File: src/rtl/alarm_controller.sv
// Car-alarm controller: arms, triggers and sounds the siren from ignition and
// door sensors, timing every delay in pulses of the shared 1 Hz enable.
module alarm_controller #(
   parameter int unsigned T_ARM_DELAY       = 6,
   parameter int unsigned T_DRIVER_DELAY    = 8,
   parameter int unsigned T_PASSENGER_DELAY = 15,
   parameter int unsigned T_ALARM_ON        = 10,
   parameter int unsigned CNT_W             = 4
) (
   input  logic       clock,
   input  logic       reset,
   input  logic       one_hz_enable,
   input  logic       ignition,
   input  logic       driver_door,
   input  logic       passenger_door,
   output logic       enable_siren,
   output logic       half_hz_enable,
   output logic       status,
   output logic [2:0] state
);

   typedef enum logic [2:0] {
      ST_ARMED      = 3'd0,
      ST_TRIGGERED  = 3'd1,
      ST_ALARM      = 3'd2,
      ST_DISARMED   = 3'd3,
      ST_WAIT_DOOR  = 3'd4,
      ST_WAIT_CLOSE = 3'd5,
      ST_ARM_DELAY  = 3'd6
   } state_e;

   localparam logic [CNT_W-1:0] LD_ARM   = CNT_W'(T_ARM_DELAY);
   localparam logic [CNT_W-1:0] LD_DRV   = CNT_W'(T_DRIVER_DELAY);
   localparam logic [CNT_W-1:0] LD_PAS   = CNT_W'(T_PASSENGER_DELAY);
   localparam logic [CNT_W-1:0] LD_ALARM = CNT_W'(T_ALARM_ON);
   localparam logic [CNT_W-1:0] ONE      = CNT_W'(1);

   state_e           state_q, state_d;
   logic [CNT_W-1:0] timer_q, timer_d;
   logic             half_q;
   logic             any_door;
   logic             expire;

   assign any_door = driver_door | passenger_door;
   assign expire   = one_hz_enable && (timer_q == ONE);

   always_ff @(posedge clock or posedge reset) begin
      if (reset) begin
         state_q <= ST_ARMED;
         timer_q <= '0;
         half_q  <= 1'b0;
      end else begin
         state_q <= state_d;
         timer_q <= timer_d;
         if (one_hz_enable) half_q <= ~half_q;
      end
   end

   // Next state and timer; a load on a transition edge swallows any coincident pulse.
   always_comb begin
      state_d = state_q;
      timer_d = timer_q;
      if (ignition) begin
         state_d = ST_DISARMED;
      end else begin
         case (state_q)
            ST_ARMED: begin
               if (driver_door) begin
                  state_d = ST_TRIGGERED;
                  timer_d = LD_DRV;
               end else if (passenger_door) begin
                  state_d = ST_TRIGGERED;
                  timer_d = LD_PAS;
               end
            end
            ST_TRIGGERED: begin
               if (expire) begin
                  state_d = ST_ALARM;
                  timer_d = LD_ALARM;
               end else if (one_hz_enable) begin
                  timer_d = timer_q - ONE;
               end
            end
            ST_ALARM: begin
               if (any_door) begin
                  timer_d = LD_ALARM;
               end else if (expire) begin
                  state_d = ST_ARMED;
               end else if (one_hz_enable) begin
                  timer_d = timer_q - ONE;
               end
            end
            ST_DISARMED:  state_d = ST_WAIT_DOOR;
            ST_WAIT_DOOR: if (driver_door) state_d = ST_WAIT_CLOSE;
            ST_WAIT_CLOSE: begin
               if (!any_door) begin
                  state_d = ST_ARM_DELAY;
                  timer_d = LD_ARM;
               end
            end
            ST_ARM_DELAY: begin
               if (any_door) begin
                  state_d = ST_WAIT_CLOSE;
               end else if (expire) begin
                  state_d = ST_ARMED;
               end else if (one_hz_enable) begin
                  timer_d = timer_q - ONE;
               end
            end
            default: state_d = ST_ARMED;
         endcase
      end
   end

   // Moore decode from registered state only.
   assign enable_siren   = (state_q == ST_ALARM);
   assign half_hz_enable = half_q;
   assign status         = (state_q == ST_ARMED) ? half_q :
                           ((state_q == ST_TRIGGERED) || (state_q == ST_ALARM));
   assign state          = state_q;

endmodule

File: config.mk
export PLATFORM = asap7
export DESIGN_NAME = alarm_controller
export DESIGN_NICKNAME = d
export VERILOG_FILES = /design/src/rtl/alarm_controller.sv
export SDC_FILE = /design/constraint.sdc
export NUM_CORES = 1
export LEC_CHECK = 0
export ABC_CLOCK_PERIOD_IN_PS = 600
export BUFFER_PORTS_ARGS = -buffer_cell BUFx2_ASAP7_75t_R
export CORE_MARGIN = 1
export CORE_UTILIZATION = 45
export CORNER = TC
export CTS_BUF_LIST = BUFx4_ASAP7_75t_R
export DETAILED_ROUTE_END_ITERATION = 8
export PLACE_DENSITY = 0.67
export SLEW_MARGIN = 30
export SYNTH_ARGS = -nofsm -noshare
export SYNTH_HDL_FRONTEND = slang
export SYNTH_SLANG_ARGS = --single-unit
File: constraint.sdc
# times in ps, capacitances in fF
create_clock -name clock -period 600 [get_ports clock]
set_input_delay 0 -clock clock [delete_from_list [all_inputs] [get_ports clock]]
set_output_delay 0 -clock clock [all_outputs]
set_load 2 [all_outputs]
==> results of run 1 <==
timing repair:
action | in CTS | in global routing
hold buffers | 6 | 0
endpoints found under the hold margin | 14 | 0
setup buffers | 0 | 0
worst max-delay path by stage:
stage	depth (start not counted)	slack [ps]	end
3_5_place_dp	5	340	timer_q[2]$_DFFE_PP0P_
6_report	5	341	timer_q[2]$_DFFE_PP0P_
5_1_grt	5	336	timer_q[2]$_DFFE_PP0P_
2_1_floorplan	6	364	timer_q[2]$_DFFE_PP0P_
3_3_place_gp	5	340	timer_q[2]$_DFFE_PP0P_
4_1_cts	5	342	timer_q[2]$_DFFE_PP0P_
through the flow:
stage                     instances  power, µW  hold slack, ps  cell area [µm²]    util
final                           138      85.73          0.2601            12.33  0.5787
after floorplan                  87      65.11          -5.386            10.15       -
after detailed placement        129      71.24           16.83            11.59  0.5438
after CTS                       138      85.83           1.384            12.33  0.5787
after global routing            138      88.73           1.969            12.33  0.5787
after global placement          129      70.99           16.34            11.59  0.5438
synth_stat cells (2+ instances only):
| cell type | instances | share of area |
|---|---|---|
| AO21x1 | 10 | 0.089 |
| DFFASRHQNx1 | 8 | 0.31 |
| INVx1 | 8 | 0.036 |
| OA21x2 | 8 | 0.083 |
| NAND2x1 | 6 | 0.053 |
| AND2x2 | 4 | 0.036 |
| AND3x1 | 4 | 0.036 |
| OR3x1 | 4 | 0.036 |
| NOR2x1 | 3 | 0.027 |
| AOI21x1 | 2 | 0.024 |
| OAI21x1 | 2 | 0.024 |
| OR2x2 | 2 | 0.018 |
| XNOR2x2 | 2 | 0.033 |
layer usage:
layer / vias to the layer above / global-route usage / wire (µm)
M5: 0 / 0.02985 / 7
M1: 315 / - / -
M4: 9 / 0.01652 / 17
M2: 447 / 0.1323 / 77
M6: 0 / 0 / 0
M7: - / 0 / 0
M3: 54 / 0.09963 / 83
kinds of logic after synthesis:
group           after synthesis  share of synthesized area
simple gates                 26                     0.2430
flops                         8                     0.3081
buf+inv                      14                    0.09333
compound gates               28                     0.3022
other cells                   1                   0.004444
xor+xnor                      3                    0.04889
worst max-delay path, delay by kind of cell (launching register included):
kind	cells	cell delay, ps
compound gates	4	110
flops	1	89
simple gates	1	38
registers in the layout (all words and copies together) (netlist names):
register	cells
state	3
half_hz_enable	1
timer_q	4
final cells by class:
type / instances / area [µm²]
clock buffers: 3 / 0.3062
fillers: 135 / 8.981
inverters: 11 / 0.5686
multi-input cells: 57 / 5.847
flip-flops and latches: 8 / 3.033
well taps: 34 / 0.9914
tie cells: 8 / 0.3499
repair buffers: 17 / 1.239
power by group through the flow:
| stage | sequential, µW | combinational [µW] | clock, µW |
|---|---|---|---|
| CTS | 31.5 | 40.2 | 14.1 |
| floorplan | 28.5 | 36.6 | 0 |
| finish | 31.4 | 40.2 | 14.1 |
| detailed placement | 31.8 | 39.4 | 0 |
| global placement | 31.6 | 39.4 | 0 |
| global route | 32.0 | 42.0 | 14.7 |
==> key figures, run 1 <==
Status
  – Status: finished, final reports clean

Min path
  – Tightest Hold Check Type: in -> async

Clock network
  – CTS H-Tree Depth: 1
  – CTS tree: built
  – CTS root buffer: BUFx4
  – Post-CTS sizing: 0
  – Maximum root-to-sink buffer count: 2
  – CTS buffer count: 3
  – Clock Sinks: 8
  – Skew-Pair Late Insertion Delay: ~46 ps
  – Reg clk slew, reported paths: 13 ps

Floorplanning
  – # IOs: 12
  – Starting Density: 0.4617
  – Core ar.: 21.32 µm²
  – Std-Cell Rows: 17
  – Die area: 44.57 µm²
  – Vert. Die Dim: 6.676 µm
  – Chip width: 6.676 µm

Timing
  – Final Hold Vio Count: 0
  – RSZ-0062 raised after global routing: no
  – Endpoints failing setup: 0
  – Pins Over Slew Limit: 0
  – Slew @ Worst Pin: 94.41 ps
  – Max Freq: 3856 MHz
  – Post-layout minimum cycle time: 259.3 ps
  – Worst setup margin: approximately 340 ps
  – Clock Skew: 1.022 ps
  – Crit share post-route: 0.4322
  – TNS Setup: 0 ps
  – Worst slew margin: 0.7050

Cells and area
  – Most frequent cells in the layout: BUFx2, AO21x1
  – Area growth, synth to finish: 25.34%
  – Most common cell after layout, fill and taps aside: BUFx2
  – # diodes: 0
  – Share of post-route cells with drive strength above 1: 0.4038
  – Final net count: about 110

Setup path
  – Capturing point of the worst reg2reg path: timer_q[2]$_DFFE_PP0P_
  – Setup CP Type: reg -> reg
  – Worst Setup Start Kind: flip-flop
  – CP Cell Sequence: OA21x2 -> OR3x1 -> OA21x2 -> OA211x2 -> OAI22x1
  – WP data required: 626 ps
  – CP max FO: 9
  – Reg2reg setup slack: 341 ps
  – Worst setup path start: state[2]$_DFFE_PP0P_
  – Worst R2R Path Depth: 5
  – Critical Path End Type: flip-flop
  – Critical path arrival: ~290 ps
  – Slowest stage cell, crit path: DFFASRHQNx1
  – R2r startpoint: state[2]$_DFFE_PP0P_
  – Cell mode on critical path: OA21x2
  – Worst path max stage delay: 89 ps

Drt
  – Antenna Nets Post-Route: 0
  – Number of vias per cell: 5.978
  – Avg WL per Cell: 1.348 µm
  – Final wirelength: 186 µm
  – Initial drt markers: 5
  – Vias: 825
  – Remaining DRCs: 0
  – DR pass1 iterations: 2

Power and ir drop
  – VDD IR max: 0.001862 V
  – Combinational power share: 0.468
  – Clock power frac: 0.165
  – Sequential Power Share: 0.367
  – Net Switching: 32.25 µW
  – P per Cell Area: about 7000 nW/µm²
  – Sw Share: 0.3761
  – Pint: between 50 and 60 µW
  – Lkg Pwr: 0.008215 µW

Placed design
  – Final Wtd Congestion: 0.4958
  – Dpl ws: between 300 and 400 ps
  – Port Buf Inserts: 11
  – Final HPWL DP: 152.5 µm

Run
  – Max-cap violation count: 0

Logic synthesis
  – Synthesized area: 9.841 µm²
  – Yosys warns: 1
  – Async set-reset flop share out of synthesis: 1.000
  – Synthesized instance count: 80
  – Synthesized flop and latch total: 8
  – Mapped Avg Cell Area: 0.1230 µm²
  – Count of cell types in the netlist: 30
  – Sequential fraction of the synthesis area: 0.3081
  – Main synth FF type: DFFASRHQNx1

GRT
  – Gr usage total: 0.05635
  – Aggregate global routing overflow: 0
  – First-pass GRT wire length: 316 µm
  – Pin count of the biggest net entering global routing: 10
  – Vias in the first global route: roughly 730
Power figures use the tool's default switching activity.
==> inputs of run 2 (changes only) <==
Settings changed: ABC_CLOCK_PERIOD_IN_PS 600 to 220, PLACE_DENSITY 0.67 to 0.7.
Clock period 600 ps to 220 ps, I/O delays scaled along.
==> run 2 against run 1 <==
  * The flow now finishes with violations (setup timing)
  * Flip-flop and latch count did not move
  * Clock skew rose by 0.68 ps
  * Hold slack improved by 0.30 ps
  * First-iteration DRC count rose to 7.2 times the previous value
  * Utilization rose by 7.5 points
  * Routed wire length rose by 16%
  * Final area rose by 13%
  * Sequential power rose by 140%
  * Fmax rose by 16%
  * Power rose to 3.1 times the previous value
  * Combinational power rose to 3.7 times the previous value
  * Critical path type unchanged
  * Critical endpoint is now timer_q[3]$_DFFE_PP0P_
  * Highest routed layer unchanged
==> key figures, run 2 (synthesis gave the netlist of run 1 again) <==
Floorplanning
  – Starting Density: 0.4617 (unchanged)
  – Chip width: 6.676 µm (unchanged)
  – # IOs: 12 (unchanged)
  – Die area: 44.57 µm² (unchanged)
  – Core ar.: 21.32 µm² (unchanged)
  – Vert. Die Dim: 6.676 µm (unchanged)
  – Std-Cell Rows: 17 (unchanged)

Drt
  – Antenna Nets Post-Route: 0 (unchanged)
  – M4 WL post-DR: 23 µm (+35%)
  – Remaining DRCs: 0 (unchanged)
  – DR pass1 iterations: 2 (unchanged)
  – Number of vias per cell: 5.929 (-0.83%)
  – Final wirelength: 216 µm (+16%)
  – Detail Route M3 WL: 108 µm (+30%)
  – Vias: 913 (+11%)
  – Avg WL per Cell: 1.403 µm (+4.1%)
  – WL M2: 76 µm (-1.3%)
  – Initial drt markers: 36 (+31)

Timing
  – Endpoints failing setup: 2 (+2)
  – Slew @ Worst Pin: 74.14 ps (-20.27 ps)
  – Worst slew margin: 0.7683 (+0.06336)
  – Final Hold Vio Count: 0 (unchanged)
  – Crit share post-route: 1.020 (+0.5878)
  – Worst setup margin: -4.411 ps (-345.1 ps)
  – Clock Skew: 1.698 ps (+0.6759 ps)
  – Max Freq: 4456 MHz (+16%)
  – Post-layout minimum cycle time: 224.4 ps (-34.93 ps)
  – Pins Over Slew Limit: 0 (unchanged)
  – RSZ-0062 raised after global routing: yes

Setup path
  – Critical Path End Type: flip-flop
  – CP max FO: 9 (unchanged)
  – Critical path arrival: 254 ps (-32 ps)
  – Slowest stage cell, crit path: DFFASRHQNx1
  – Setup CP Type: reg -> reg
  – Capturing point of the worst reg2reg path: timer_q[3]$_DFFE_PP0P_
  – WP data required: 249 ps (-377 ps)
  – Worst path max stage delay: 60 ps (-30 ps)
  – Worst R2R Path Depth: 5 (unchanged)
  – Worst setup path start: state[0]$_DFFE_PP0P_
  – Worst Setup Start Kind: flip-flop
  – Reg2reg setup slack: -4 ps (-345 ps)
  – R2r startpoint: state[0]$_DFFE_PP0P_
  – CP Cell Sequence: BUFx6f -> XOR2x2 -> AND5x1 -> OA21x2 -> AO21x1
  – CP endpoint: timer_q[3]$_DFFE_PP0P_

Power and ir drop
  – Combinational power share: 0.566 (+0.098)
  – Lkg Pwr: 0.01063 µW (+29%)
  – P per Cell Area: 18950 nW/µm² (+170%)
  – VDD IR max: 0.005736 V (+210%)
  – Sequential Power Share: 0.282 (-0.085)
  – Net Switching: 95.92 µW (+200%)
  – Sw Share: 0.3636 (-0.01254)
  – Pint: 167.9 µW (+210%)
  – Clock power frac: 0.151 (-0.014)

Status
  – Failing checks: setup timing
  – Status: complete, but fails checks

Clock network
  – CTS H-Tree Depth: 1 (unchanged)
  – Maximum root-to-sink buffer count: 2 (unchanged)
  – CTS tree: built
  – Skew-Pair Late Insertion Delay: 47 ps (about the same)
  – Reg clk slew, reported paths: 14 ps (about the same)
  – CTS root buffer: BUFx4
  – Clock Sinks: 8 (unchanged)
  – CTS buffer count: 3 (unchanged)

GRT
  – Pin count of the biggest net entering global routing: 10 (unchanged)
  – Aggregate global routing overflow: 0 (unchanged)
  – Gr usage total: 0.06690 (+0.01056)
  – First-pass GRT wire length: 368 µm (+16%)
  – Vias in the first global route: 855 (+17%)

Min path
  – Tightest Hold Check Type: in -> reg

Cells and area
  – Largest register by flop count: timer_q
  – Final Util: 0.6532 (+0.07456)
  – Most frequent cells in the layout: BUFx2, BUFx3, AO21x1
  – # diodes: 0 (unchanged)
  – Cell Count, Final, Fillers Out: 154 (+12%)
  – Max reg flops: 4 (unchanged)
  – Area growth, synth to finish: 41.49%
  – Final net count: 128 (+14%)
  – Share of post-route cells with drive strength above 1: 0.5000 (+0.09615)
  – Most common cell after layout, fill and taps aside: BUFx2

Placed design
  – Final Wtd Congestion: 0.4764 (-3.9%)
  – Port Buf Inserts: 11 (unchanged)
  – Cells after DPL: 145 (+12%)
  – Final HPWL DP: 165.4 µm (+8.5%)

Run
  – Max-cap violation count: 0 (unchanged)
==> run 2: cell count changes in the layout (fill, tap and decap cells not counted) <==
cell / before / now
BUFx6f: 0 / 2
AND4x1: 1 / 0
AND4x2: 0 / 1
NOR2x1: 3 / 2
BUFx3: 0 / 14
NOR2x2: 0 / 1
==> run 2: area by class of cell <==
type | instances | area, µm²
well taps | 34 | 0.9914
flip-flops and latches | 8 | 3.033
repair buffers | 33 | 2.756
tie cells | 8 | 0.3499
multi-input cells | 57 | 5.919
inverters | 11 | 0.5686
clock buffers | 3 | 0.3062
fillers | 119 | 7.392
==> run 2: worst min path at each step <==
| stage | start | endpoint | slack (ps) | depth (start not counted) |
|---|---|---|---|---|
| floorplan | ignition | state[2]$_DFFE_PP0P_ | -5 | 1 |
| global placement | reset | timer_q[3]$_DFFE_PP0P_ | 18 | 2 |
| detailed placement | reset | timer_q[1]$_DFFE_PP0P_ | 19 | 2 |
| CTS | ignition | state[1]$_DFFE_PP0P_ | 0.01 | 3 |
| global route | ignition | state[1]$_DFFE_PP0P_ | 0.4 | 3 |
| finish | ignition | state[1]$_DFFE_PP0P_ | 0.6 | 3 |
==> run 2: power by group through the flow <==
stage	registers, µW	logic, µW	clock network, µW
after global placement	74.7	145	0
final	74.5	149	39.8
after detailed placement	75.4	145	0
after floorplan	77.6	99.9	0
after global routing	75.7	155	41.7
after CTS	74.5	149	39.8
==> run 2: worst max-delay path: cells and delay by family, from the launching register on <==
family | cells | cell delay, ps
xor gates and xnor gates | 1 | 41
DFF | 1 | 60
and+or+nand+nor | 1 | 41
buffers and inverters | 1 | 27
AOI/OAI and AO/OA | 2 | 37
==> run 2: what timing repair did <==
item	in CTS	in global routing
gates resized for setup	2	0
hold buffers	6	0
pin swaps	0	1
endpoints found under the hold margin	13	0
setup buffers	0	0
setup endpoints to repair	2	6
==> run 2: through the flow <==
| step | setup WS, ps | hold WS (ps) | instance area [µm²] | TNS, ps | total power (µW) |
|---|---|---|---|---|---|
| finish | -4.411 | 0.5583 | 13.92 | -6.762 | 263.8 |
| global route | -11.60 | 0.4199 | 13.92 | -32.27 | 272.6 |
| CTS | -3.908 | 0.01291 | 13.92 | -4.900 | 263.0 |
| detailed placement | -5.008 | 19.07 | 13.11 | -10.54 | 220.7 |
| global placement | -4.107 | 18.11 | 13.11 | -7.788 | 219.5 |
| floorplan | -15.39 | -5.386 | 10.15 | -23.35 | 177.5 |
==> run 2: per-layer routing <==
| metal | global-route usage | part of all wire |
|---|---|---|
| M2 | 0.1397 | 0.35 |
| M5 | 0.01990 | 0.037 |
| M7 | 0 | 0 |
| M4 | 0.02235 | 0.11 |
| M3 | 0.1428 | 0.50 |
| M6 | 0 | 0 |
==> inputs of run 3 (changes only) <==
Settings changed: CORE_UTILIZATION 45 to 52, PLACE_DENSITY 0.7 to 0.78.
==> run 3 against run 2 <==
  * The flow still finishes with violations (setup timing)
  * Hold slack better by 2.1 ps
  * Worst setup slack improved by 1.7 ps
  * First-iteration DRC count decreased by 61%
  * Global-route usage up 0.98 points
  * Highest routed layer unchanged
  * Critical endpoint unchanged
  * Register-to-register slack improved by 2 ps
  * Utilization increased by 17 points
  * Critical path depth did not move
  * Power up 4.7%
  * Clock skew shrank 0.49 ps
  * Sequential power fell by 0.8%
  * Die area is 9.5% lower
  * Combinational power increased by 9%
==> key figures, run 3 (synthesis gave the netlist of run 1 again) <==
Power and ir drop
  – Combinational power share: 0.590 (+0.024)
  – Sw Share: 0.3686 (+0.004981)
  – Clock power frac: 0.143 (-0.008)
  – Net Switching: 101.8 µW (+6.1%)
  – VDD IR max: 0.007145 V (+25%)
  – Pint: 174.4 µW (+3.9%)
  – P per Cell Area: 19190 nW/µm² (+1.3%)
  – Pwr Total: 276.2 µW (+4.7%)
  – Lkg Pwr: 0.01133 µW (+6.6%)
  – Sequential Power Share: 0.268 (-0.014)

Timing
  – RSZ-0062 raised after global routing: yes
  – Max Freq: 4490 MHz (+0.76%)
  – Crit share post-route: 1.012 (-0.007721)
  – Worst slew margin: 0.7748 (+0.006494)
  – Clock Skew: 1.213 ps (-0.4856 ps)
  – Post-layout minimum cycle time: 222.7 ps (-1.699 ps)
  – Pins Over Slew Limit: 0 (unchanged)
  – Worst setup margin: -2.712 ps (+1.699 ps)
  – Final Hold Vio Count: 0 (unchanged)
  – TNS Setup: -3.119 ps (+3.643 ps)
  – Slew @ Worst Pin: 72.06 ps (-2.078 ps)
  – Endpoints failing setup: 2 (unchanged)

Floorplanning
  – Vert. Die Dim: 6.350 µm (-4.9%)
  – Core ar.: 17.50 µm² (-18%)
  – Std-Cell Rows: 15 (-2)
  – Die area: 40.32 µm² (-9.5%)
  – # IOs: 12 (unchanged)
  – Chip width: 6.350 µm (-4.9%)
  – Starting Density: 0.5625 (+0.1008)

Setup path
  – Critical path arrival: 253 ps (about the same)
  – Worst Setup Start Kind: flip-flop
  – Setup CP Type: reg -> reg
  – Critical Path End Type: flip-flop
  – CP max FO: 4 (-5)
  – WP data required: 250 ps (about the same)

Drt
  – Final wirelength: 246 µm (+14%)
  – DR pass1 iterations: 2 (unchanged)
  – Initial drt markers: 14 (-61%)
  – Avg WL per Cell: 1.597 µm (+14%)
  – Vias: 935 (+2.4%)
  – Remaining DRCs: 0 (unchanged)
  – Antenna Nets Post-Route: 0 (unchanged)
  – Number of vias per cell: 6.071 (+2.4%)

Cells and area
  – Share of post-route cells with drive strength above 1: 0.5323 (+0.03226)
  – Largest register by flop count: timer_q
  – Register Area: 3.033 µm² (unchanged)
  – Max reg flops: 4 (unchanged)
  – Final net count: 132 (+3.1%)
  – # diodes: 0 (unchanged)
  – Most common cell after layout, fill and taps aside: BUFx2
  – Fillcell total: 93 (-22%)
  – Most frequent cells in the layout: BUFx2, BUFx3, AO21x1
  – Footprint of the multi-input gates: 6.036 µm² (+2.0%)
  – Area growth, synth to finish: 46.23%

Clock network
  – CTS root buffer: BUFx4
  – Skew-Pair Late Insertion Delay: 46 ps (about the same)
  – Maximum root-to-sink buffer count: 2 (unchanged)
  – CTS buffer count: 3 (unchanged)
  – CTS H-Tree Depth: 1 (unchanged)
  – CTS tree: built
  – Clock Sinks: 8 (unchanged)
  – Reg clk slew, reported paths: 13 ps (about the same)

Placed design
  – Final HPWL DP: 169.6 µm (+2.5%)
  – Port Buf Inserts: 11 (unchanged)
  – Final Wtd Congestion: 0.5028 (+5.5%)

GRT
  – Pin count of the biggest net entering global routing: 9 (-1)
  – Gr usage total: 0.07672 (+0.009811)
  – Vias in the first global route: 910 (+6.4%)
  – First-pass GRT wire length: 384 µm (+4.3%)
  – Aggregate global routing overflow: 0 (unchanged)

Run
  – Max-cap violation count: 0 (unchanged)

Status
  – Failing checks: setup timing
  – Status: complete, but fails checks

Min path
  – Tightest Hold Check Type: in -> async
==> run 3: layout make-up <==
type                            instances  share of cell area
Tap cell                               30             0.06079
Timing Repair Buffer                   37              0.2239
Tie cell                                8             0.02432
Inverter                               11             0.03951
Sequential cell                         8              0.2107
Multi-Input combinational cell         57              0.4195
Clock buffer                            3             0.02128
==> run 3: power by group through the flow <==
stage / logic [µW] / clock network, µW / registers, µW
3_5_place_dp: 147 / 0 / 74.4
6_report: 163 / 39.4 / 73.9
4_1_cts: 155 / 39.9 / 73.7
3_3_place_gp: 145 / 0 / 74.5
2_1_floorplan: 99.9 / 0 / 77.6
5_1_grt: 168 / 41.3 / 74.7
==> run 3: path summary, 6_finish.rpt <==
path,depth (start not counted),endpoint,start,slack [ps]
worst max-delay path,5,timer_q[3]$_DFFE_PP0P_,timer_q[3]$_DFFE_PP0P_,-3
worst min register to register,2,timer_q[2]$_DFFE_PP0P_,timer_q[2]$_DFFE_PP0P_,73
min in group clock,3,half_hz_enable$_DFFE_PP0P_,one_hz_enable,8
worst max register to register,5,timer_q[3]$_DFFE_PP0P_,timer_q[3]$_DFFE_PP0P_,-3
max in group asynchronous,4,state[2]$_DFFE_PP0P_,reset,200
worst min-delay path,4,timer_q[3]$_DFFE_PP0P_,reset,3
==> run 3: worst max-delay path: stages (launching register included) <==
cell and delay [ps]:
DFFASRHQNx1 64, AND3x1 35, AND4x2 46, OA21x2 25
OA21x2 20, AO21x1 15
==> run 3: per-layer routing <==
| layer | track usage | up-vias | wire (µm) |
|---|---|---|---|
| M7 | 0 | - | 0 |
| M2 | 0.1468 | 518 | 90 |
| M6 | 0 | 0 | 0 |
| M1 | - | 355 | - |
| M4 | 0.02577 | 12 | 18 |
| M5 | 0.04426 | 0 | 11 |
| M3 | 0.1579 | 50 | 125 |
==> run 3: stage by stage <==
stage | setup slack (ps) | utilization | hold slack, ps | cells | area (µm²)
finish | -2.712 | 0.8225 | 2.659 | 154 | 14.39
global route | -6.186 | 0.8225 | 3.352 | 154 | 14.39
CTS | -1.086 | 0.8067 | 0.9889 | 153 | 14.11
detailed placement | -7.341 | 0.7375 | 17.79 | 140 | 12.90
global placement | -6.823 | 0.7375 | 17.27 | 140 | 12.90
floorplan | -15.39 | - | -5.386 | 87 | 10.15
==> run 3: timing repair <==
action	CTS	global route
gates cloned	0	0
gates resized for setup	3	4
setup buffers	3	1
pin swaps	7	4
hold buffers	7	0
setup endpoints to repair	5	6
hold endpoints to repair	13	0
